This design was run with modified .lib files in place of the original ASAP7 PDK's. Gate delays, capacitances and power were changed (see the excerpt below), so these are not the results of the original ASAP7. The PDK's .lef, .gds and wire RC files are unchanged.

--- src/rtl/regfile_dump_uart_tx_pkg.sv ---
// Shared types and constants for the register-file UART dump block.
// DUMP_SYNC_HEADER_EN (when defined) adds a 0xA5 sync frame before register 0.
package regfile_dump_pkg;

    localparam int       WORD_W         = 32;
    localparam int       BYTES_PER_WORD = WORD_W / 8;
    localparam int       FRAME_BITS     = 10;
    localparam bit [7:0] SYNC_BYTE      = 8'hA5;

    // Dump sequencer states. HDR spans the whole sync-byte frame.
    typedef enum logic [2:0] {
        IDLE,
        HDR,
        LOAD,
        START,
        DATA,
        STOP
    } dump_state_t;

    // Serializer phases.
    typedef enum logic [1:0] {
        PH_IDLE,
        PH_START,
        PH_DATA,
        PH_STOP
    } tx_phase_t;

endpackage

--- src/rtl/regfile_dump_uart_tx_if.sv ---
// Bundle between the dump block, the register file debug port and the UART pin.
// Handshake: dump_req is a level sampled only while the block is idle; busy
// rises on the accepting edge and falls together with the one-cycle done pulse.
interface regfile_dump_if #(
    parameter int ADDR_W = 5,
    parameter int DATA_W = 32
);
    logic              dump_req;
    logic [ADDR_W-1:0] raddr_dbg;
    logic [DATA_W-1:0] rdata_dbg;
    logic              tx;
    logic              busy;
    logic              done;

    // Dump block side.
    modport slave (
        input  dump_req,
        input  rdata_dbg,
        output raddr_dbg,
        output tx,
        output busy,
        output done
    );

    // Requester / register file side.
    modport master (
        output dump_req,
        output rdata_dbg,
        input  raddr_dbg,
        input  tx,
        input  busy,
        input  done
    );
endinterface

--- src/rtl/regfile_dump_uart_tx_uart_tx_byte.sv ---
// 8N1 byte serializer, LSB first. A tx_start during the last stop-bit cycle
// chains the next frame with no idle gap.
module uart_tx_byte
    import regfile_dump_pkg::*;
#(
    parameter int CLKS_PER_BIT = 434
) (
    input  logic       clk_o,
    input  logic       rst_n,
    input  logic       tx_start_i,
    input  logic [7:0] tx_byte_i,
    output logic       tx_o,
    output logic       tx_busy_o,
    output logic       tx_done_o,
    output logic       start_end_o,
    output logic       data_end_o,
    output tx_phase_t  phase_o
);
    localparam int            CW        = (CLKS_PER_BIT > 1) ? $clog2(CLKS_PER_BIT) : 1;
    localparam logic [CW-1:0] BAUD_LAST = CW'(CLKS_PER_BIT - 1);

    tx_phase_t     phase_q, phase_d;
    logic [CW-1:0] baud_q;
    logic [2:0]    bit_q;
    logic [7:0]    shift_q;
    logic          bit_end;
    logic          accept;

    assign bit_end = (baud_q == BAUD_LAST);
    assign accept  = tx_start_i && ((phase_q == PH_IDLE) || (phase_q == PH_STOP && bit_end));
    assign phase_o = phase_q;

    // Phase register.
    always_ff @(posedge clk_o or negedge rst_n) begin
        if (!rst_n) phase_q <= PH_IDLE;
        else        phase_q <= phase_d;
    end

    // Next phase: advance at the end of each bit period.
    always_comb begin
        phase_d = phase_q;
        if (accept) begin
            phase_d = PH_START;
        end else begin
            case (phase_q)
                PH_START: if (bit_end) phase_d = PH_DATA;
                PH_DATA:  if (bit_end && bit_q == 3'd7) phase_d = PH_STOP;
                PH_STOP:  if (bit_end) phase_d = PH_IDLE;
                default:  phase_d = phase_q;
            endcase
        end
    end

    // Line level and status strobes decoded from the current phase.
    always_comb begin
        tx_o        = 1'b1;
        tx_busy_o   = (phase_q != PH_IDLE);
        tx_done_o   = 1'b0;
        start_end_o = 1'b0;
        data_end_o  = 1'b0;
        case (phase_q)
            PH_START: begin
                tx_o        = 1'b0;
                start_end_o = bit_end;
            end
            PH_DATA: begin
                tx_o       = shift_q[0];
                data_end_o = bit_end && (bit_q == 3'd7);
            end
            PH_STOP: tx_done_o = bit_end;
            default: tx_o = 1'b1;
        endcase
    end

    // Baud counter, bit counter and shift register.
    always_ff @(posedge clk_o or negedge rst_n) begin
        if (!rst_n) begin
            baud_q  <= '0;
            bit_q   <= '0;
            shift_q <= '0;
        end else if (accept) begin
            baud_q  <= '0;
            bit_q   <= '0;
            shift_q <= tx_byte_i;
        end else if (phase_q != PH_IDLE) begin
            baud_q <= bit_end ? '0 : baud_q + 1'b1;
            if (phase_q == PH_DATA && bit_end) begin
                shift_q <= {1'b0, shift_q[7:1]};
                bit_q   <= bit_q + 3'd1;
            end
        end
    end
endmodule

--- src/rtl/regfile_dump_uart_tx.sv ---
// Register-file dump over UART: walks x0..x(NUM_REGS-1), snapshots each word
// in a one-cycle LOAD and sends it little-endian as four 8N1 frames.
// DUMP_SYNC_HEADER_EN: prepend one 0xA5 frame, started on the accepting edge.
module regfile_dump_uart_tx
    import regfile_dump_pkg::*;
#(
    parameter int CLKS_PER_BIT = 434,
    parameter int NUM_REGS     = 32,
    parameter int ADDR_W       = 5,
    parameter int DATA_W       = 32
) (
    input  logic          clk_o,
    input  logic          rst_n,
    regfile_dump_if.slave bus,
    output dump_state_t   state_o
);
    localparam int                BPW       = DATA_W / 8;
    localparam int                BW        = (BPW > 1) ? $clog2(BPW) : 1;
    localparam logic [BW-1:0]     LAST_BYTE = BW'(BPW - 1);
    localparam logic [ADDR_W-1:0] LAST_REG  = ADDR_W'(NUM_REGS - 1);

    dump_state_t       state_q, state_d;
    logic [ADDR_W-1:0] reg_idx_q;
    logic [BW-1:0]     byte_idx_q;
    logic [BW-1:0]     next_byte_idx;
    logic [DATA_W-1:0] word_q;
    logic [DATA_W-1:0] load_word;
    logic              busy_q, done_q;

    logic       ser_start, ser_tx, ser_busy, ser_done, ser_start_end, ser_data_end;
    logic [7:0] ser_byte;
    tx_phase_t  ser_phase;

    // x0 always reads as zero, whatever the array holds.
    assign load_word     = (reg_idx_q == '0) ? '0 : bus.rdata_dbg;
    assign next_byte_idx = byte_idx_q + 1'b1;

    assign bus.raddr_dbg = reg_idx_q;
    assign bus.tx        = ser_tx;
    assign bus.busy      = busy_q;
    assign bus.done      = done_q;
    assign state_o       = state_q;

    uart_tx_byte #(.CLKS_PER_BIT(CLKS_PER_BIT)) u_ser (
        .clk_o       (clk_o),
        .rst_n       (rst_n),
        .tx_start_i  (ser_start),
        .tx_byte_i   (ser_byte),
        .tx_o        (ser_tx),
        .tx_busy_o   (ser_busy),
        .tx_done_o   (ser_done),
        .start_end_o (ser_start_end),
        .data_end_o  (ser_data_end),
        .phase_o     (ser_phase)
    );

    // State register.
    always_ff @(posedge clk_o or negedge rst_n) begin
        if (!rst_n) state_q <= IDLE;
        else        state_q <= state_d;
    end

    // Next state: byte/register sequencing, bit timing comes from the serializer.
    always_comb begin
        state_d = state_q;
        case (state_q)
            IDLE: begin
                if (bus.dump_req && !ser_busy) begin
`ifdef DUMP_SYNC_HEADER_EN
                    state_d = HDR;
`else
                    state_d = LOAD;
`endif
                end
            end
            HDR:   if (ser_done) state_d = LOAD;
            LOAD:  state_d = START;
            START: if (ser_start_end) state_d = DATA;
            DATA:  if (ser_data_end) state_d = STOP;
            STOP: begin
                if (ser_done) begin
                    if (byte_idx_q != LAST_BYTE)     state_d = START;
                    else if (reg_idx_q != LAST_REG) state_d = LOAD;
                    else                            state_d = IDLE;
                end
            end
            default: state_d = IDLE;
        endcase
    end

    // Serializer requests: first byte straight from the read port in LOAD,
    // following bytes chained in the last stop-bit cycle.
    always_comb begin
        ser_start = 1'b0;
        ser_byte  = 8'h00;
        case (state_q)
`ifdef DUMP_SYNC_HEADER_EN
            IDLE: begin
                ser_start = bus.dump_req && !ser_busy;
                ser_byte  = SYNC_BYTE;
            end
`endif
            LOAD: begin
                ser_start = 1'b1;
                ser_byte  = load_word[7:0];
            end
            STOP: begin
                ser_start = ser_done && (byte_idx_q != LAST_BYTE);
                ser_byte  = word_q[{next_byte_idx, 3'b000} +: 8];
            end
            default: ser_start = 1'b0;
        endcase
    end

    // Word snapshot, indices and busy/done flags.
    always_ff @(posedge clk_o or negedge rst_n) begin
        if (!rst_n) begin
            reg_idx_q  <= '0;
            byte_idx_q <= '0;
            word_q     <= '0;
            busy_q     <= 1'b0;
            done_q     <= 1'b0;
        end else begin
            done_q <= 1'b0;
            case (state_q)
                IDLE: begin
                    if (state_d != IDLE) begin
                        reg_idx_q  <= '0;
                        byte_idx_q <= '0;
                        busy_q     <= 1'b1;
                    end
                end
                LOAD: begin
                    word_q     <= load_word;
                    byte_idx_q <= '0;
                end
                STOP: begin
                    if (ser_done) begin
                        if (byte_idx_q != LAST_BYTE) begin
                            byte_idx_q <= next_byte_idx;
                        end else if (reg_idx_q != LAST_REG) begin
                            reg_idx_q <= reg_idx_q + 1'b1;
                        end else begin
                            busy_q <= 1'b0;
                            done_q <= 1'b1;
                        end
                    end
                end
                default: done_q <= 1'b0;
            endcase
        end
    end
endmodule
--- src/flat_wrapper.sv ---
// flat-port wrapper written by rule: the top's interface ports become plain ports
module regfile_dump_uart_tx_flat import regfile_dump_pkg::*;
#(
    parameter int CLKS_PER_BIT = 434,
    parameter int NUM_REGS     = 32,
    parameter int ADDR_W       = 5,
    parameter int DATA_W       = 32
)
  (clk_o, rst_n, state_o, bus_dump_req, bus_rdata_dbg, bus_raddr_dbg, bus_tx, bus_busy, bus_done);
  regfile_dump_if #(.ADDR_W(ADDR_W), .DATA_W(DATA_W)) bus_i ();
  input  logic clk_o;
  input  logic rst_n;
  output dump_state_t state_o;
  input wire logic [$bits(bus_i.dump_req)-1:0] bus_dump_req;
  input wire logic [$bits(bus_i.rdata_dbg)-1:0] bus_rdata_dbg;
  output wire logic [$bits(bus_i.raddr_dbg)-1:0] bus_raddr_dbg;
  output wire logic [$bits(bus_i.tx)-1:0] bus_tx;
  output wire logic [$bits(bus_i.busy)-1:0] bus_busy;
  output wire logic [$bits(bus_i.done)-1:0] bus_done;
  assign bus_i.dump_req = bus_dump_req;
  assign bus_i.rdata_dbg = bus_rdata_dbg;
  assign bus_raddr_dbg = bus_i.raddr_dbg;
  assign bus_tx = bus_i.tx;
  assign bus_busy = bus_i.busy;
  assign bus_done = bus_i.done;
  regfile_dump_uart_tx #(.CLKS_PER_BIT(CLKS_PER_BIT), .NUM_REGS(NUM_REGS), .ADDR_W(ADDR_W), .DATA_W(DATA_W)) u_core (.clk_o(clk_o), .rst_n(rst_n), .bus(bus_i), .state_o(state_o));
endmodule
--- config.mk ---
export PLATFORM = asap7
export DESIGN_NAME = regfile_dump_uart_tx_flat
export DESIGN_NICKNAME = d
export VERILOG_FILES = /design/src/rtl/regfile_dump_uart_tx_pkg.sv /design/src/rtl/regfile_dump_uart_tx_if.sv /design/src/rtl/regfile_dump_uart_tx_uart_tx_byte.sv /design/src/rtl/regfile_dump_uart_tx.sv /design/src/flat_wrapper.sv
export SDC_FILE = /design/constraint.sdc
export NUM_CORES = 1
export LEC_CHECK = 0
export BC_NLDM_LIB_FILES = /design/modified/asap7sc7p5t_AO_RVT_FF_nldm_211120.lib /design/modified/asap7sc7p5t_INVBUF_RVT_FF_nldm_220122.lib /design/modified/asap7sc7p5t_OA_RVT_FF_nldm_211120.lib /design/modified/asap7sc7p5t_SIMPLE_RVT_FF_nldm_211120.lib /design/modified/asap7sc7p5t_SEQ_RVT_FF_nldm_220123.lib
export BUFFER_PORTS_ARGS = -buffer_cell BUFx2_ASAP7_75t_R
export CORE_ASPECT_RATIO = 0.5
export CORE_UTILIZATION = 40
export CORNER = BC
export DETAILED_ROUTE_END_ITERATION = 16
export PLACE_DENSITY = 0.64
export SYNTH_ARGS = -nofsm -noshare
export SYNTH_HDL_FRONTEND = slang
export SYNTH_SLANG_ARGS = --single-unit
--- constraint.sdc ---
# times in ps, capacitances in fF
create_clock -name clk_o -period 150 [get_ports clk_o]
set_clock_uncertainty 10 [all_clocks]
set_input_delay 30 -clock clk_o [delete_from_list [all_inputs] [get_ports clk_o]]
set_output_delay 30 -clock clk_o [all_outputs]
set_load 2 [all_outputs]
--- asap7_excerpts/config.mk ---
# Excerpt of asap7/config.mk
# The design's config.mk overrides what is set with ?=.
export DONT_USE_CELLS          = *x1p*_ASAP7* *xp*_ASAP7*
export DONT_USE_CELLS          += SDF* ICG*
export IO_PLACER_H             ?= M4
export IO_PLACER_V             ?= M5
export PLACE_DENSITY ?= 0.60
export MIN_ROUTING_LAYER       ?= M2
export MIN_CLK_ROUTING_LAYER   ?= M4
export MAX_ROUTING_LAYER       ?= M7
--- asap7_excerpts/tech.lef ---
# Excerpt of asap7/lef/asap7_tech_1x_201209.lef
LAYER M1
  TYPE ROUTING ;
  DIRECTION VERTICAL ;
  PITCH 0.036 ;
  WIDTH 0.018 ;
END M1
LAYER M2
  TYPE ROUTING ;
  DIRECTION HORIZONTAL ;
  WIDTH 0.018 ;
  PITCH 0.045 0.036 ;
END M2
LAYER M3
  TYPE ROUTING ;
  DIRECTION VERTICAL ;
  PITCH 0.036 ;
  WIDTH 0.018 ;
END M3
LAYER M4
  TYPE ROUTING ;
  DIRECTION HORIZONTAL ;
  PITCH 0.048 ;
  WIDTH 0.024 ;
END M4
LAYER M5
  TYPE ROUTING ;
  DIRECTION VERTICAL ;
  PITCH 0.048 ;
  WIDTH 0.024 ;
END M5
LAYER M6
  TYPE ROUTING ;
  DIRECTION HORIZONTAL ;
  PITCH 0.064 ;
  WIDTH 0.032 ;
END M6
LAYER M7
  TYPE ROUTING ;
  DIRECTION VERTICAL ;
  PITCH 0.064 ;
  WIDTH 0.032 ;
  TYPE ROUTING ;
  DIRECTION VERTICAL ;
END M7
# Excerpt of asap7/lef/asap7sc7p5t_28_R_1x_220121a.lef
SITE asap7sc7p5t
  CLASS CORE ;
  SIZE 0.054 BY 0.270 ;
END asap7sc7p5t
--- asap7_excerpts/setRC.tcl ---
# Excerpt of asap7/setRC.tcl
# Resistance in kohm and capacitance in fF, per um of wire. Final timing uses extracted values instead.
set_layer_rc -layer M2 -resistance 4.62311E-02 -capacitance 1.84542E-01
set_layer_rc -layer M3 -resistance 3.63251E-02 -capacitance 1.53955E-01
set_layer_rc -layer M4 -resistance 2.03083E-02 -capacitance 1.89434E-01
set_layer_rc -layer M5 -resistance 1.93005E-02 -capacitance 1.71593E-01
set_layer_rc -layer M6 -resistance 1.18619E-02 -capacitance 1.76146E-01
set_layer_rc -layer M7 -resistance 1.25311E-02 -capacitance 1.47030E-01
set_wire_rc -signal -resistance 3.23151E-02 -capacitance 1.73323E-01
set_wire_rc -clock -resistance 5.13971E-02 -capacitance 1.44549E-01
--- asap7_excerpts/modified/cells.lib ---
/* modified .lib (not the original values) */
/* Excerpt of the modified library that the flow read. It holds, for a selection of cell families,
   the type with the most total area after synthesis of run 1. It also covers part of the worst
   setup path after layout of run 1. Some of that path's arcs have their delay table, with only the
   index points near the path's slews and loads. Of an arc's conditions, only those that set its
   delay on the path are kept. The other tables are samples, cut to their first index points. All
   files have the units and conditions of the first. Everything else is left out. */
/* /design/modified/asap7sc7p5t_AO_RVT_FF_nldm_211120.lib (modified) */
library (asap7sc7p5t_AO_RVT_FF_nldm_211120) {
  delay_model : table_lookup;
  capacitive_load_unit (1,ff);
  leakage_power_unit : "1pW";
  time_unit : "1ps";
  voltage_unit : "1V";
  nom_voltage : 0.77;
  lu_table_template (delay_template_7x7_x1) {
    variable_1 : input_net_transition;
    variable_2 : total_output_net_capacitance;
  }
  power_lut_template (power_template_7x7_x1) {
    variable_1 : input_transition_time;
    variable_2 : total_output_net_capacitance;
  }
  cell (AO21x2_ASAP7_75t_R) {
    area : 0.10206;
    pin (Y) {
      direction : output;
      function : "(A1 * A2) + (B)";
      timing () {
        related_pin : "B";
        timing_sense : positive_unate;
        timing_type : combinational;
        when : "(!A1 * A2)";
        cell_fall (delay_template_7x7_x1) {
          index_1 ("5, 10");
          index_2 ("1.44, 2.88, 5.76");
          values ( \
            "12.9067, 14.67, 17.6018", \
            "13.7069, 15.4763, 18.4056" \
          );
        }
      }
    }
    pin (A1) {
      direction : input;
      capacitance : 0.59485;
    }
    pin (A2) {
      direction : input;
      capacitance : 0.610136;
    }
    pin (B) {
      direction : input;
      capacitance : 0.610379;
    }
  }
  cell (AO22x1_ASAP7_75t_R) {
    area : 0.13122;
    leakage_power () {
      value : 43.1266;
    }
    pin (Y) {
      direction : output;
      function : "(A1 * A2) + (B1 * B2)";
      internal_power () {
        related_pin : "B2";
        when : "(!A1 * !A2 * B1)";
        rise_power (power_template_7x7_x1) {
          index_1 ("5, 10");
          index_2 ("0.72, 1.44, 2.88");
          values ( \
            "0.0772404, 0.0803987, 0.0838254", \
            "0.0746197, 0.0775938, 0.0810619" \
          );
        }
      }
    }
    pin (A1) {
      direction : input;
      capacitance : 0.398516;
    }
    pin (A2) {
      direction : input;
      capacitance : 0.433049;
    }
    pin (B1) {
      direction : input;
      capacitance : 0.421907;
    }
    pin (B2) {
      direction : input;
      capacitance : 0.447484;
    }
  }
}
/* /design/modified/asap7sc7p5t_INVBUF_RVT_FF_nldm_220122.lib (modified) */
library (asap7sc7p5t_INVBUF_RVT_FF_nldm_211120) {
  lu_table_template (delay_template_7x7_x1) {
    variable_1 : input_net_transition;
    variable_2 : total_output_net_capacitance;
  }
  power_lut_template (power_template_7x7_x1) {
    variable_1 : input_transition_time;
    variable_2 : total_output_net_capacitance;
  }
  cell (BUFx2_ASAP7_75t_R) {
    area : 0.0729;
    leakage_power () {
      value : 45.2289;
    }
    pin (Y) {
      direction : output;
      function : "A";
      timing () {
        related_pin : "A";
        timing_sense : positive_unate;
        timing_type : combinational;
        cell_rise (delay_template_7x7_x1) {
          index_1 ("5, 10");
          index_2 ("1.44, 2.88");
          values ( \
            "9.88141, 11.6623", \
            "11.0687, 12.8451" \
          );
        }
      }
    }
    pin (A) {
      direction : input;
      capacitance : 0.467404;
    }
  }
  cell (INVx1_ASAP7_75t_R) {
    area : 0.04374;
    leakage_power () {
      value : 24.7883;
    }
    pin (Y) {
      direction : output;
      function : "!A";
      internal_power () {
        related_pin : "A";
        rise_power (power_template_7x7_x1) {
          index_1 ("5, 10, 20");
          index_2 ("0.72, 1.44, 2.88");
          values ( \
            "0.113963, 0.117372, 0.120168", \
            "0.109727, 0.111778, 0.113854", \
            "0.111207, 0.112008, 0.112677" \
          );
        }
      }
    }
    pin (A) {
      direction : input;
      capacitance : 0.629019;
    }
  }
  cell (INVx6_ASAP7_75t_R) {
    area : 0.11664;
    pin (Y) {
      direction : output;
      function : "!A";
      timing () {
        related_pin : "A";
        timing_sense : negative_unate;
        timing_type : combinational;
        cell_rise (delay_template_7x7_x1) {
          index_1 ("10, 20, 40");
          index_2 ("5.76, 11.52");
          values ( \
            "5.5848, 7.67266", \
            "7.28427, 10.0447", \
            "9.64356, 13.3323" \
          );
        }
      }
    }
    pin (A) {
      direction : input;
      capacitance : 3.55721;
    }
  }
}
/* /design/modified/asap7sc7p5t_OA_RVT_FF_nldm_211120.lib (modified) */
library (asap7sc7p5t_OA_RVT_FF_nldm_211120) {
  lu_table_template (delay_template_7x7_x1) {
    variable_1 : input_net_transition;
    variable_2 : total_output_net_capacitance;
  }
  cell (OA211x2_ASAP7_75t_R) {
    area : 0.11664;
    leakage_power () {
      value : 92.2908;
    }
    pin (Y) {
      direction : output;
      function : "(A1 * B * C) + (A2 * B * C)";
    }
    pin (A1) {
      direction : input;
      capacitance : 0.584459;
    }
    pin (A2) {
      direction : input;
      capacitance : 0.616053;
    }
    pin (B) {
      direction : input;
      capacitance : 0.471978;
    }
    pin (C) {
      direction : input;
      capacitance : 0.483042;
    }
  }
  cell (OA31x2_ASAP7_75t_R) {
    area : 0.2187;
    pin (Y) {
      direction : output;
      function : "(A1 * B1) + (A2 * B1) + (A3 * B1)";
      timing () {
        related_pin : "B1";
        timing_sense : positive_unate;
        timing_type : combinational;
        when : "(A1 * !A2 * !A3)";
        cell_rise (delay_template_7x7_x1) {
          index_1 ("5, 10, 20");
          index_2 ("1.44, 2.88, 5.76");
          values ( \
            "21.8084, 24.6926, 29.4963", \
            "22.8546, 25.7216, 30.529", \
            "24.8642, 27.7308, 32.5168" \
          );
        }
      }
    }
    pin (A1) {
      direction : input;
      capacitance : 1.05501;
    }
    pin (A2) {
      direction : input;
      capacitance : 1.05966;
    }
    pin (A3) {
      direction : input;
      capacitance : 1.25139;
    }
    pin (B1) {
      direction : input;
      capacitance : 0.600657;
    }
  }
}
/* /design/modified/asap7sc7p5t_SIMPLE_RVT_FF_nldm_211120.lib (modified) */
library (asap7sc7p5t_SIMPLE_RVT_FF_nldm_250407) {
  lu_table_template (delay_template_7x7) {
    variable_1 : input_net_transition;
    variable_2 : total_output_net_capacitance;
  }
  cell (AND3x1_ASAP7_75t_R) {
    area : 0.08748;
    cell_leakage_power : 59.3237;
    leakage_power () {
      value : 59.3237;
    }
    pin (Y) {
      direction : output;
      function : "(A * B * C)";
    }
    pin (A) {
      direction : input;
      capacitance : 0.646789;
    }
    pin (B) {
      direction : input;
      capacitance : 0.606323;
    }
    pin (C) {
      direction : input;
      capacitance : 0.638963;
    }
  }
  cell (AND3x4_ASAP7_75t_R) {
    area : 0.20412;
    pin (Y) {
      direction : output;
      function : "(A * B * C)";
      timing () {
        related_pin : "C";
        timing_sense : positive_unate;
        timing_type : combinational;
        cell_rise (delay_template_7x7) {
          index_1 ("5, 10");
          index_2 ("2.88, 5.76");
          values ( \
            "19.7541, 22.5596", \
            "20.575, 23.3811" \
          );
        }
      }
    }
    pin (A) {
      direction : input;
      capacitance : 1.07441;
    }
    pin (B) {
      direction : input;
      capacitance : 1.0303;
    }
    pin (C) {
      direction : input;
      capacitance : 1.06543;
    }
  }
  cell (NAND2x1_ASAP7_75t_R) {
    area : 0.08748;
    cell_leakage_power : 42.3532;
    leakage_power () {
      value : 42.3532;
    }
    pin (Y) {
      direction : output;
      function : "(!A) + (!B)";
      timing () {
        related_pin : "A";
        timing_sense : negative_unate;
        timing_type : combinational;
        cell_rise (delay_template_7x7) {
          index_1 ("5, 10");
          index_2 ("0.72, 1.44");
          values ( \
            "5.35091, 6.73247", \
            "6.48185, 7.87166" \
          );
        }
      }
    }
    pin (A) {
      direction : input;
      capacitance : 1.24083;
    }
    pin (B) {
      direction : input;
      capacitance : 1.24263;
    }
  }
  cell (NOR2x1_ASAP7_75t_R) {
    area : 0.08748;
    cell_leakage_power : 22.4777;
    leakage_power () {
      value : 22.4777;
    }
    pin (Y) {
      direction : output;
      function : "(!A * !B)";
    }
    pin (A) {
      direction : input;
      capacitance : 0.969602;
    }
    pin (B) {
      direction : input;
      capacitance : 0.982729;
    }
  }
  cell (NOR3x2_ASAP7_75t_R) {
    area : 0.2916;
    pin (Y) {
      direction : output;
      function : "(!A * !B * !C)";
      timing () {
        related_pin : "A";
        timing_sense : negative_unate;
        timing_type : combinational;
        cell_fall (delay_template_7x7) {
          index_1 ("5, 10, 20");
          index_2 ("1.44, 2.88");
          values ( \
            "7.35475, 9.39913", \
            "8.8939, 10.9473", \
            "10.9668, 13.6688" \
          );
        }
      }
    }
    pin (A) {
      direction : input;
      capacitance : 2.58142;
    }
    pin (B) {
      direction : input;
      capacitance : 2.52354;
    }
    pin (C) {
      direction : input;
      capacitance : 2.34237;
    }
  }
  cell (OR3x1_ASAP7_75t_R) {
    area : 0.08748;
    cell_leakage_power : 69.8944;
    leakage_power () {
      value : 69.8944;
    }
    pin (Y) {
      direction : output;
      function : "(A) + (B) + (C)";
      timing () {
        related_pin : "A";
        timing_sense : positive_unate;
        timing_type : combinational;
        cell_rise (delay_template_7x7) {
          index_1 ("5, 10, 20");
          index_2 ("0.72, 1.44, 2.88");
          values ( \
            "7.589, 9.17024, 12.134", \
            "8.65807, 10.2413, 13.2108", \
            "10.1183, 11.7244, 14.7345" \
          );
        }
      }
    }
    pin (A) {
      direction : input;
      capacitance : 0.627547;
    }
    pin (B) {
      direction : input;
      capacitance : 0.58866;
    }
    pin (C) {
      direction : input;
      capacitance : 0.620417;
    }
  }
  cell (TIEHIx1_ASAP7_75t_R) {
    area : 0.04374;
    cell_leakage_power : 0.726471;
    leakage_power () {
      value : 0.726471;
    }
    pin (H) {
      direction : output;
      function : "1";
    }
  }
  cell (XNOR2x2_ASAP7_75t_R) {
    area : 0.16038;
    cell_leakage_power : 94.1626;
    leakage_power () {
      value : 94.1626;
    }
    pin (Y) {
      direction : output;
      function : "(A * B) + (!A * !B)";
      timing () {
        related_pin : "A";
        timing_sense : non_unate;
        timing_type : combinational;
        cell_rise (delay_template_7x7) {
          index_1 ("5, 10, 20");
          index_2 ("1.44, 2.88, 5.76");
          values ( \
            "17.625, 19.5523, 23.0125", \
            "18.6071, 20.539, 23.9957", \
            "20.326, 22.2554, 25.721" \
          );
        }
      }
    }
    pin (A) {
      direction : input;
      capacitance : 0.865792;
    }
    pin (B) {
      direction : input;
      capacitance : 0.811472;
    }
  }
}
/* /design/modified/asap7sc7p5t_SEQ_RVT_FF_nldm_220123.lib (modified) */
library (asap7sc7p5t_SEQ_RVT_FF_nldm_220123) {
  lu_table_template (delay_template_7x7) {
    variable_1 : input_net_transition;
    variable_2 : total_output_net_capacitance;
  }
  power_lut_template (passive_power_template_7x1) {
    variable_1 : input_transition_time;
  }
  cell (DFFASRHQNx1_ASAP7_75t_R) {
    area : 0.37908;
    leakage_power () {
      value : 97.2422;
    }
    pin (QN) {
      direction : output;
      function : "IQN";
      timing () {
        related_pin : "CLK";
        timing_sense : non_unate;
        timing_type : rising_edge;
        cell_fall (delay_template_7x7) {
          index_1 ("10, 20");
          index_2 ("5.76, 11.52, 23.04");
          values ( \
            "33.5964, 42.6069, 58.678", \
            "35.2234, 44.2323, 60.3003" \
          );
        }
      }
    }
    pin (CLK) {
      direction : input;
      capacitance : 0.437742;
      internal_power () {
        when : "(!D * !RESETN * !SETN * !QN)";
        rise_power (passive_power_template_7x1) {
          index_1 ("5, 10");
          values ( \
            "0.170595, 0.168127" \
          );
        }
      }
    }
    pin (D) {
      direction : input;
      capacitance : 0.542383;
    }
    pin (RESETN) {
      direction : input;
      capacitance : 0.698531;
    }
    pin (SETN) {
      direction : input;
      capacitance : 1.01308;
    }
    ff (IQN,IQNN) {
      clear : "!SETN";
      clocked_on : "CLK";
      next_state : "!D";
      preset : "!RESETN";
    }
  }
}
(results with the modified .lib)
Word level (Yosys, flattened, before mapping). Cells that the tools add are included.

$add $sub $neg: 4. Eq/ne operators: 21. Shift-type cells: 1. Mux-type cells: 47. Reduce and logical (&&, ||, !) cells: 23.

Operator list (count): $mux 32 (1); $shiftx 32x6->8 (1); $mux 3 (9); $mux 9 (3); $mux 8 (3); $mux 5 (4); $pmux 3 s6 (1); $mux 2 (8); $pmux 8 s2 (1); $pmux 2 s3 (2); $mux 1 (11); $pmux 5 s2 (1); $reduce_and 5->1 (2); $add 9x1->9 const B (1); $eq 3x3->1 const B (3); $eq 9x9->1 const B (1); $ne 3x3->1 const B (3); $ne 2x1->1 const B (4); $reduce_and 4->1 (2); $reduce_bool 2->1 (4); $eq 3x2->1 const B (2); $logic_and 1x1->1 (6); $ne 2x2->1 const B (3); $pmux 1 s2 (3); 15 further kinds (17).

Flip-flop bits (word level): 66. Output and inout bits: 11. Word-level logic and storage cells: 106.

Depth between registers and ports, before layout. Gate-level depths: netlist of run 1.

Depth after elaboration: 8. Mapped depth: 9. Depth with buffers taken out: 6.

Modules after synthesis. From an unflattened synthesis of run 1, not the netlist that was laid out.

Cell total of the unflattened synthesis: 392. Area, all modules: 54.981 µm².

By module, submodules not included: regfile_dump_uart_tx (times used 1, cells each 243, area an instance 35.021 µm²); uart_tx_byte (times used 1, cells each 149, area an instance 19.960 µm²).

Least setup slack after synthesis of run 1. No wires, ideal clock.

Kind: reg2reg. Start point: reg u_core.byte_idx_q[1]. End point: reg u_core.reg_idx_q[4] (netlist: u_core.bus.raddr_dbg[4]). Library setup time: 8.5 ps. Data arrival time: 141.8 ps. Slack: -10.3 ps. Stages on the path, launching flop included: 8. Period minus slack after synthesis: 160.3 ps. Cell sequence: DFFASRHQNx1 > BUFx6f > NOR2x2 > AND4x2 > NOR2x1 > OR3x1 > OA21x2 > NOR2x2.

Cells in the longest elaborated chain, start to end: 7.

Ends and longest elaborated chain: start: declaration (RTL line regfile_dump_uart_tx.sv:24) `logic [BW-1:0] byte_idx_q;`; start signal: assignment (RTL line regfile_dump_uart_tx.sv:140) `byte_idx_q <= next_byte_idx;`; $ne 2x2->1 (*) (RTL line regfile_dump_uart_tx.sv:82, regfile_dump_uart_tx.sv:139); $mux 3 (RTL line regfile_dump_uart_tx.sv:82) `if (byte_idx_q != LAST_BYTE) state_d = START;`; $mux 3 (RTL line regfile_dump_uart_tx.sv:81) `if (ser_done) begin`; $pmux 3 s6 (RTL line regfile_dump_uart_tx.sv:66) `case (state_q)`; $reduce_bool 3->1 (RTL line regfile_dump_uart_tx.sv:127) `if (state_d != IDLE) begin`; $ne 2x1->1 (no source line); $reduce_and 5->1 (no source line) (*); end signal: assignment (RTL line regfile_dump_uart_tx.sv:142) `reg_idx_q <= reg_idx_q + 1'b1;`; end: declaration (RTL line regfile_dump_uart_tx.sv:23) `logic [ADDR_W-1:0] reg_idx_q;`.

Every way passes the cells marked *; elsewhere a longest branch is shown, timed or not. A chain may end at the register's enable or synchronous reset.

Final worst setup path of run 1.
Start point: reg u_core.state_q[2] (netlist: u_core.state_o[2]). End point: reg u_core.reg_idx_q[0] (netlist: u_core.bus.raddr_dbg[0]).

Cells in the longest elaborated chain, start to end: 5.

Ends and longest elaborated chain: start: declaration (RTL line regfile_dump_uart_tx.sv:22) `dump_state_t state_q, state_d;`; start signal: assignment (RTL line regfile_dump_uart_tx.sv:60) `else state_q <= state_d;`; $eq 3x3->1 (tied with other cells) (RTL line regfile_dump_uart_tx.sv:66, regfile_dump_uart_tx.sv:125); $pmux 3 s6 (RTL line regfile_dump_uart_tx.sv:66); $reduce_bool 3->1 (RTL line regfile_dump_uart_tx.sv:127); $ne 2x1->1 (no source line); $reduce_and 5->1 (no source line).

Several ways; a longest one is shown, not always the timed one.

Cells and area after synthesis of run 1, for the excerpt's cell types.
Instances and area: DFFASRHQNx1 (count 66, area 25.019 µm²); AO22x1 (count 33, area 4.330 µm²); INVx1 (count 53, area 2.318 µm²); AND3x1 (count 20, area 1.750 µm²); NAND2x1 (count 19, area 1.662 µm²); OA211x2 (count 13, area 1.516 µm²); NOR2x1 (count 13, area 1.137 µm²); OR3x1 (count 13, area 1.137 µm²); BUFx2 (count 14, area 1.021 µm²); NOR3x2 (count 2, area 0.583 µm²); XNOR2x2 (count 2, area 0.321 µm²); AO21x2 (count 3, area 0.306 µm²); OA31x2 (count 1, area 0.219 µm²); AND3x4 (count 1, area 0.204 µm²); INVx6 (count 1, area 0.117 µm²); TIEHIx1 (count 1, area 0.044 µm²); types not in the excerpt (24) (count 112, area 12.728 µm²); total (count 367, area 54.413 µm²).

Cell delays on the worst setup path of the routed design of run 1. Loads are pin plus wire capacitance. Wire resistance can move a delay away from a plain table lookup.

Kind: reg2reg. Launch clock arrival: 34.6 ps.

Arc by arc: DFFASRHQNx1 (arc CLK -> QN, transitions rise -> fall, wire delay to the input 0.0 ps, input transition 13.1 ps, fanout 4, load capacitance 6.33 fF, cell delay 34.8 ps, arrival at the output 69.4 ps); INVx6 (arc A -> Y, transitions fall -> rise, wire delay to the input 0.6 ps, input transition 26.0 ps, fanout 4, load capacitance 3.14 fF, cell delay 6.5 ps, arrival at the output 76.5 ps); AND3x4 (arc C -> Y, transitions rise -> rise, wire delay to the input 0.4 ps, input transition 7.7 ps, fanout 2, load capacitance 1.48 fF, cell delay 18.8 ps, arrival at the output 95.6 ps); OA31x2 (arc B1 -> Y, transitions rise -> rise, wire delay to the input 0.1 ps, input transition 7.8 ps, fanout 3, load capacitance 3.97 fF, cell delay 26.9 ps, arrival at the output 122.7 ps); NOR3x2 (arc A -> Y, transitions rise -> fall, wire delay to the input 0.4 ps, input transition 18.1 ps, fanout 4, load capacitance 2.82 fF, cell delay 12.9 ps, arrival at the output 136.0 ps); OA211x2 (arc B -> Y, transitions fall -> fall, wire delay to the input 0.2 ps, input transition 18.2 ps, fanout 1, load capacitance 0.73 fF, cell delay 29.1 ps, arrival at the output 165.4 ps); AO21x2 (arc B -> Y, transitions fall -> fall, wire delay to the input 0.1 ps, input transition 9.6 ps, fanout 1, load capacitance 0.68 fF, cell delay 12.7 ps, arrival at the output 178.2 ps).

Data arrival time: 178.2 ps. Data required time: 171.4 ps. Slack: -6.8 ps.

(results with the modified .lib)
==> impl_metrics.json, run 1 <==
{
  "status": "finished, violations left",
  "violations": "negative setup slack",
  "synth_common_cells": "DFFASRHQNx1, INVx1, AO22x1, AO21x1, AND3x1",
  "drive_gt1_share_pct": 40.8,
  "worstPathRequired_ps": 171,
  "regArea_sq_um": 25.0,
  "setup_viol": 11,
  "end_kind": "flip-flop",
  "setup_tns_ps": -41.7,
  "fmax_mhz": 6380,
  "synth_warnings": 1,
  "synth_top_area_share_pct": 46.0,
  "worst_setup_path_start_kind": "flip-flop",
  "switchingPower_mw": 0.730,
  "pwr_density_cell_nw_per_um2": 25700,
  "hold_path.class": "in2reg",
  "insertion_delay_ps": 35,
  "cts_max_path_buffers": 2,
  "grt_pass1_wl_mm": 1.84,
  "power.leakage_nw": 25.4,
  "fin_ws_ps": -6.77,
  "finalNonFillerCells": 641,
  "dieArea_sq_um": 190,
  "synthDistinctLibCells": 40,
  "drv_slew": 0,
  "synth_seq_cells": 66,
  "placed_cells": 571,
  "place_hpwl_um": 816,
  "track_usage_pct": 7.73,
  "vias": 4188,
  "die_w_um": 18.5,
  "grt.overflow.total": 0,
  "ys_top_cells_by_area": "DFFASRHQNx1, AO22x1, INVx1",
  "worst_slew_pin_slew_ps": 59.8,
  "ys.flop_type": "DFFASRHQNx1",
  "ios": 46,
  "multi_input_area_sq_um": 24.3,
  "diodes": 0,
  "min_period_ps": 157,
  "placed_area_sq_um": 65.6,
  "arrival_ps": 178,
  "start_util_pct": 40.9,
  "grt_max_degree": 29,
  "chipHeight_um": 10.2,
  "final_area_sq_um": 73.0,
  "area_growth_pct": 34.2,
  "grt_pass1_vias": 3859,
  "synth_most_common_cell": "DFFASRHQNx1",
  "cts_sinks": 66,
  "path_cells": "INVx6, AND3x4, OA31x2, NOR3x2, OA211x2, AO21x2",
  "cts-buffers-inserted": 9,
  "port_buffers": 45,
  "drt_iter0_drc": 78,
  "finalWeightedCongestion": 0.555,
  "cp_top_family": "compound AO/OA/AOI/OAI gates",
  "wl_per_cell_um": 1.80,
  "post-route-period-util_pct": 105,
  "htree_levels": 3,
  "core-area_sq_um": 133,
  "seq_power_share_pct": 29.2,
  "path_max_fanout": 4,
  "synthCells": 367,
  "yosys.area.top_type": "DFFASRHQNx1",
  "path_clk_slew_ps": 15,
  "cts_tree": "done",
  "switching_share_pct": 38.9,
  "crit_buf_inv": 1,
  "cp_slowest_stage_delay_ps": 35,
  "drt-pass1-iter-count": 3,
  "ys_async_sr_fraction_pct": 100,
  "vdd_drop_max_v": 0.00964,
  "row_count": 30,
  "holdWs_ps": 2.36,
  "finalHoldViolCount": 0,
  "power_frac_clock_pct": 33.3,
  "crit_type": "reg2reg",
  "via_per_inst": 6.53,
  "syn-cell-area_sq_um": 54.4,
  "slowest_stage": "DFFASRHQNx1",
  "fin_nets": 611,
  "detail-route-antenna-nets": 0,
  "avgSynthCellArea_sq_um": 0.148,
  "root_buffer": "BUFx4",
  "drcViolationCount": 0,
  "power.internal_mw": 1.15,
  "grt_setup_unrepaired": "true",
  "fillers": 674,
  "cap_violations": 0,
  "drt-total-wl_mm": 1.15,
  "slew_headroom_pct": 81.3,
  "pwr-share-comb_pct": 37.5,
  "ys_seq_area_share_pct": 46.0
}
what timing repair did:
item / 4_1_cts / 5_1_grt
endpoints found under the hold margin: 41 / 0
setup endpoints to repair: 19 / 49
setup buffers: 11 / 10
pin swaps: 8 / 6
gates resized for setup: 4 / 7
hold buffers: 34 / 0
cells by family (layout without fill, tap and decap cells):
| group | count (synthesis) | after routing | share of synthesized area [%] |
|---|---|---|---|
| AND/OR/NAND/NOR | 107 | 107 | 19.7 |
| XOR/XNOR | 3 | 3 | 0.884 |
| AO/OA/AOI/OAI | 107 | 107 | 23.9 |
| buffers and inverters | 83 | 232 | 9.49 |
| other | 1 | 66 | 0.0804 |
| flip-flops | 66 | 66 | 46.0 |
through the flow:
step                util [%]  total power [mW]  worst slack [ps]
finish                  54.9              1.88             -6.77
detailed placement      49.4              1.19             -4.33
floorplan                  -              1.02             -6.02
CTS                     54.0              1.85             -5.17
global route            54.9              1.95             -10.4
global placement        49.4              1.18             -3.77
worst reg2reg max path, stage by stage (launching register included):
cell,delay (ps)
DFFASRHQNx1,35
INVx6,7
AND3x4,19
OA31x2,27
NOR3x2,13
OA211x2,29
AO21x2,13
final timing paths:
check | start | to | slack [ps] | cells after the start
worst max-delay path | u_core.state_o[2]$_DFF_PN0_ | u_core.bus.raddr_dbg[0]$_DFFE_PN0P_ | -7 | 6
worst min-delay path | bus_rdata_dbg[14] | u_core.word_q[14]$_DFFE_PN0P_ | 2 | 3
worst max register to register | u_core.state_o[2]$_DFF_PN0_ | u_core.bus.raddr_dbg[0]$_DFFE_PN0P_ | -7 | 6
worst min register to register | u_core.bus.busy$_DFFE_PN0P_ | u_core.bus.busy$_DFFE_PN0P_ | 13 | 1
max in group asynchronous | rst_n | u_core.word_q[29]$_DFFE_PN0P_ | 100 | 3
min in group asynchronous | rst_n | u_core.u_ser.baud_q[5]$_DFFE_PN0P_ | 8 | 3
area by class of cell:
cell class,instances,share of cell area (%)
Clock buffer,14,3.37
Timing Repair Buffer,160,18.9
Tie cell,66,3.95
Inverter,56,3.57
Clock inverter,2,0.240
Tap cell,60,2.40
Sequential cell,66,34.3
Multi-Input combinational cell,217,33.3
power groups by stage:
stage	registers [mW]	clock network [mW]	logic, mW
finish	0.549	0.625	0.704
global route	0.559	0.650	0.745
CTS	0.547	0.631	0.674
detailed placement	0.552	0	0.636
global placement	0.552	0	0.632
floorplan	0.537	0	0.479
registers in the layout, indices dropped and copies added (netlist names):
signal / flops
u_core.state_o: 3
u_core.u_ser.baud_q: 9
u_core.u_ser.shift_q: 8
u_core.word_q: 32
u_core.bus.done: 1
u_core.bus.raddr_dbg: 5
u_core.byte_idx_q: 2
u_core.bus.busy: 1
u_core.u_ser.phase_o: 2
u_core.u_ser.bit_q: 3
routing by layer:
layer	GRT usage (%)	vias up	wire length, um
M7	0	-	0
M6	0	0	0
M5	2.35	0	39
M4	2.67	36	95
M3	14.9	200	551
M2	17.8	2325	467
M1	-	1627	-
cells in the final DEF (no fill, tap or decap), drive strengths merged:
master,count
OR4,7
XOR2,1
AOI22,2
NAND2,19
AO221,4
AND4,5
OA21,13
OA211,13
NAND3,4
OAI22,1
AND3,21
AOI221,4
OAI21,4
AO22,33
AND5,2
OR3,13
XNOR2,2
OR5,3
TIEHI,66
AND2,9
AO21,24
AOI21,4
OA31,1
INV,58
DFFASRHQN,66
BUF,174
NOR3,3
AOI211,4
NOR2,15
OR2,6
(Power assumes the default switching activity.)
==> run 2: changes to the inputs <==
==> constraint.sdc (replaced) <==
# times in ps, capacitances in fF
create_clock -name clk_o -period 150 [get_ports clk_o]
set_clock_uncertainty 10 [all_clocks]
set_input_delay 15 -clock clk_o [delete_from_list [all_inputs] [get_ports clk_o]]
set_output_delay 15 -clock clk_o [all_outputs]
set_load 2 [all_outputs]
(results with the modified .lib)
==> impl_metrics.json, run 2 (synthesis gave the netlist of run 1 again) <==
{
  "path_max_fanout": 5,
  "drt-pass1-iter-count": 4,
  "finalNonFillerCells": 703,
  "post-route-period-util_pct": 104,
  "violations": "negative setup slack",
  "wl_m3_um": 617,
  "power.leakage_nw": 26.3,
  "area_growth_pct": 40.8,
  "grt_max_degree": 29,
  "fin_ws_ps": -5.92,
  "wl_per_cell_um": 1.78,
  "grt_pass1_vias": 4300,
  "worst_setup_path_start_kind": "flip-flop",
  "placed_area_sq_um": 65.6,
  "die_w_um": 18.5,
  "wl_m4_um": 128,
  "cts_max_path_buffers": 2,
  "row_count": 30,
  "chipHeight_um": 10.2,
  "dieArea_sq_um": 190,
  "cts_sinks": 66,
  "root_buffer": "BUFx4",
  "cap_violations": 0,
  "core-area_sq_um": 133,
  "fin_nets": 673,
  "setup_tns_ps": -38.4,
  "pwr_density_cell_nw_per_um2": 23200,
  "slew_headroom_pct": 78.2,
  "vias": 4567,
  "top_regs": "u_core.word_q x32, u_core.u_ser.baud_q x9, u_core.u_ser.shift_q x8",
  "cts-buffers-inserted": 9,
  "hold_path.class": "in2reg",
  "min_period_ps": 156,
  "track_usage_pct": 8.38,
  "end_kind": "flip-flop",
  "start_util_pct": 40.9,
  "mostFrequentLayoutCells": "BUFx2, DFFASRHQNx1, TIEHIx1",
  "fmax_mhz": 6410,
  "grt.overflow.total": 0,
  "place_hpwl_um": 829,
  "grt_pass1_wl_mm": 2.00,
  "setup_viol": 18,
  "final_area_sq_um": 76.6,
  "drive_gt1_share_pct": 46.3,
  "placed_cells": 571,
  "crit_type": "reg2reg",
  "grt_setup_unrepaired": "true",
  "status": "finished, violations left",
  "worstPathRequired_ps": 172,
  "drcViolationCount": 0,
  "worst_slew_pin_slew_ps": 69.9,
  "diodes": 0,
  "vdd_drop_max_v": 0.00707,
  "highest_layer": "M5",
  "total_power_mw": 1.78,
  "htree_levels": 3,
  "path_clk_slew_ps": 14,
  "insertion_delay_ps": 35,
  "arrival_ps": 178,
  "drt_iter0_drc": 86,
  "finalHoldViolCount": 0,
  "detail-route-antenna-nets": 0,
  "wl_m2_um": 470,
  "cts_tree": "done",
  "drv_slew": 0,
  "final_common_cell": "BUFx2",
  "port_buffers": 45,
  "largest_reg_flops": 32,
  "drt-total-wl_mm": 1.25,
  "ios": 46,
  "via_per_inst": 6.50,
  "max_flop_register": "u_core.word_q",
  "finalWeightedCongestion": 0.571,
  "utilization_pct": 57.6
}
[run 2: changes by cell type in the layout (fill, tap and decap cells not counted), moves of 2 or more]
cell,previous run,this run
BUFx2,78,147
BUFx3,68,61
INVx4,0,3
BUFx24,3,1
[run 2: metal layers]
metal / vias up / GRT usage [%]
M1: 1751 / -
M7: - / 0
M5: 0 / 2.16
M3: 259 / 17.4
M2: 2522 / 18.3
M4: 35 / 2.84
M6: 0 / 0
[run 2: what timing repair did]
item,in CTS,in global routing
gates cloned,2,1
hold buffers,100,0
pin swaps,12,8
gates resized for setup,5,6
setup buffers,5,9
endpoints found under the hold margin,60,0
endpoints found under the setup margin,17,45
[run 2: critical path: stages, from the launching register on]
cell and delay, ps:
DFFASRHQNx1 35, INVx5 7, AND3x4 18, OA31x2 27
NOR3x2 13, OA211x2 29, AO21x2 13
[run 2: path summary, 6_finish.rpt]
path	endpoint	slack (ps)	start	depth (start not counted)
hold / removal	u_core.bus.raddr_dbg[4]$_DFFE_PN0P_	2	bus_dump_req	3
max in group asynchronous	u_core.word_q[29]$_DFFE_PN0P_	92	rst_n	5
min in group asynchronous	u_core.u_ser.baud_q[1]$_DFFE_PN0P_	8	rst_n	5
setup reg to reg	u_core.bus.raddr_dbg[0]$_DFFE_PN0P_	-6	u_core.state_o[0]$_DFF_PN0_	6
hold reg to reg	u_core.bus.busy$_DFFE_PN0P_	13	u_core.bus.busy$_DFFE_PN0P_	1
setup / recovery	u_core.bus.raddr_dbg[0]$_DFFE_PN0P_	-6	u_core.state_o[0]$_DFF_PN0_	6
[run 2: report_power, final]
group | switching, mW | internal (mW) | total, mW
combinational | 0.377 | 0.389 | 0.765
sequential | 0.134 | 0.417 | 0.551
clock | 0.247 | 0.217 | 0.465
[run 2: cell type report]
cell class	count	area, sq um
Timing Repair Buffer	222	18.2
Clock inverter	6	0.510
Multi-Input combinational cell	217	24.3
Tap cell	60	1.75
Inverter	56	2.60
Clock buffer	10	1.36
Tie cell	66	2.89
Sequential cell	66	25.0
Fill cell	712	56.4
[run 2: per-stage QoR]
step | worst slack, ps | hold WS, ps
2_1_floorplan | -6.02 | -4.80
3_5_place_dp | -3.40 | 13.1
5_1_grt | -8.95 | 0.325
6_report | -5.92 | 1.61
3_3_place_gp | -1.89 | 12.7
4_1_cts | -5.47 | 0.361
==> run 3: changes to the inputs <==
CTS_BUF_LIST = BUFx8_ASAP7_75t_R   (was default)
(results with the modified .lib)
==> impl_metrics.json, run 3 (synthesis gave the netlist of run 1 again) <==
{
  "status": "finished, violations left",
  "violations": "negative setup slack",
  "row_count": 30,
  "max_flop_register": "u_core.word_q",
  "cp_slowest_stage_delay_ps": 34,
  "fin_nets": 642,
  "path_cells": "INVx5, AND3x4, OA31x2, OR3x1, BUFx3, AO21x1, OA21x2",
  "area_growth_pct": 37.3,
  "cts_tree": "done",
  "start_util_pct": 40.9,
  "total_power_mw": 1.79,
  "track_usage_pct": 7.99,
  "finalHoldViolCount": 0,
  "min_period_ps": 155,
  "final_area_sq_um": 74.7,
  "crit_type": "reg2reg",
  "path_max_fanout": 5,
  "placed_area_sq_um": 65.6,
  "end_kind": "flip-flop",
  "port_buffers": 45,
  "worst_slew_pin_slew_ps": 71.6,
  "grt.overflow.total": 0,
  "grt_pass1_wl_mm": 1.90,
  "post-route-period-util_pct": 104,
  "dieArea_sq_um": 190,
  "setup_viol": 16,
  "fillers": 723,
  "fmax_mhz": 6440,
  "finalNonFillerCells": 672,
  "grt_max_degree": 29,
  "crit_buf_inv": 2,
  "hold_path.class": "in2reg",
  "worst_setup_path_start_kind": "flip-flop",
  "cts_sinks": 66,
  "drt-total-wl_mm": 1.20,
  "insertion_delay_ps": 31,
  "diodes": 0,
  "final_common_cell": "BUFx2",
  "drive_gt1_share_pct": 43.8,
  "drt-pass1-iter-count": 3,
  "drcViolationCount": 0,
  "chipHeight_um": 10.2,
  "largest_reg_flops": 32,
  "vdd_drop_max_v": 0.00662,
  "cp_top_family": "compound AO/OA/AOI/OAI gates",
  "pwr_density_cell_nw_per_um2": 24000,
  "arrival_ps": 167,
  "core-area_sq_um": 133,
  "fin_ws_ps": -5.35,
  "power.leakage_nw": 25.8,
  "detail-route-antenna-nets": 0,
  "wl_per_cell_um": 1.78,
  "slew_headroom_pct": 77.6,
  "cap_violations": 0,
  "top_regs": "u_core.word_q x32, u_core.u_ser.baud_q x9, u_core.u_ser.shift_q x8",
  "placed_cells": 571,
  "place_hpwl_um": 829,
  "cts_max_path_buffers": 2,
  "drt_iter0_drc": 68,
  "htree_levels": 3,
  "via_per_inst": 6.62,
  "drv_slew": 0,
  "die_w_um": 18.5,
  "slowest_stage": "DFFASRHQNx1",
  "finalWeightedCongestion": 0.571,
  "grt_setup_unrepaired": "true",
  "grt_pass1_vias": 4075,
  "cts-buffers-inserted": 9,
  "mostFrequentLayoutCells": "BUFx2, DFFASRHQNx1, TIEHIx1",
  "regArea_sq_um": 25.0,
  "ios": 46,
  "root_buffer": "BUFx8",
  "path_clk_slew_ps": 11,
  "multi_input_area_sq_um": 24.3,
  "vias": 4446,
  "worstPathRequired_ps": 161
}
==> run 3: cell count changes in the layout (fill, tap and decap cells not counted), sizes merged <==
| cell | delta |
|---|---|
| INV | +1 |
| BUF | -32 |
==> run 3: tightest hold or removal path, stage by stage <==
cell	delay (ps)
BUFx2	8
BUFx2	9
BUFx2	9
AO22x1	9
==> run 3: layout make-up <==
| type | count | area share, % |
|---|---|---|
| Timing Repair Buffer | 191 | 21.4 |
| Multi-Input combinational cell | 217 | 32.6 |
| Sequential cell | 66 | 33.5 |
| Clock inverter | 7 | 0.800 |
| Tap cell | 60 | 2.34 |
| Inverter | 56 | 3.49 |
| Clock buffer | 9 | 2.11 |
| Tie cell | 66 | 3.86 |
==> run 3: worst paths after layout <==
path | slack [ps] | cells past startpoint | end | startpoint
worst min-delay path | 0.8 | 4 | u_core.word_q[11]$_DFFE_PN0P_ | bus_rdata_dbg[11]
worst max-delay path | -5 | 7 | u_core.bus.raddr_dbg[1]$_DFFE_PN0P_ | u_core.state_o[0]$_DFF_PN0_
max in group asynchronous | 81 | 4 | u_core.u_ser.phase_o[1]$_DFFE_PN0P_ | rst_n
worst min register to register | 13 | 1 | u_core.bus.busy$_DFFE_PN0P_ | u_core.bus.busy$_DFFE_PN0P_
worst max register to register | -5 | 7 | u_core.bus.raddr_dbg[1]$_DFFE_PN0P_ | u_core.state_o[0]$_DFF_PN0_
min in group asynchronous | 6 | 3 | u_core.u_ser.shift_q[3]$_DFFE_PN0P_ | rst_n
==> run 3: what timing repair did <==
item | 4_1_cts | 5_1_grt
gates resized for setup | 3 | 9
setup endpoints to repair | 16 | 44
endpoints found under the hold margin | 60 | 0
pin swaps | 12 | 10
setup buffers | 4 | 12
hold buffers | 67 | 0
cloned | 2 | 1
==> run 3: stage by stage <==
step / util, % / hold slack, ps / setup WS (ps) / setup TNS [ps]
after floorplan: - / -4.80 / -6.02 / -42.9
after global placement: 49.4 / 12.7 / -1.89 / -11.1
after detailed placement: 49.4 / 13.1 / -3.40 / -21.4
after CTS: 55.1 / 0.986 / -4.67 / -30.4
after global routing: 56.2 / 0.123 / -8.10 / -121
final: 56.2 / 0.782 / -5.35 / -39.6
==> run 3: layer usage <==
layer,share of wire (%),vias up,wire [um],track usage [%]
M5,3.0,0,36,2.39
M7,0,-,0,0
M2,40,2477,476,18.2
M3,48,241,575,15.6
M1,-,1689,-,-
M4,9.2,39,110,2.84
M6,0,0,0,0
==> run 3: power breakdown <==
part           total [mW]  switching (mW)  internal [mW]
Sequential          0.553           0.134          0.419
Combinational       0.726           0.366          0.360
Clock               0.513           0.259          0.254
Total                1.79           0.759           1.03
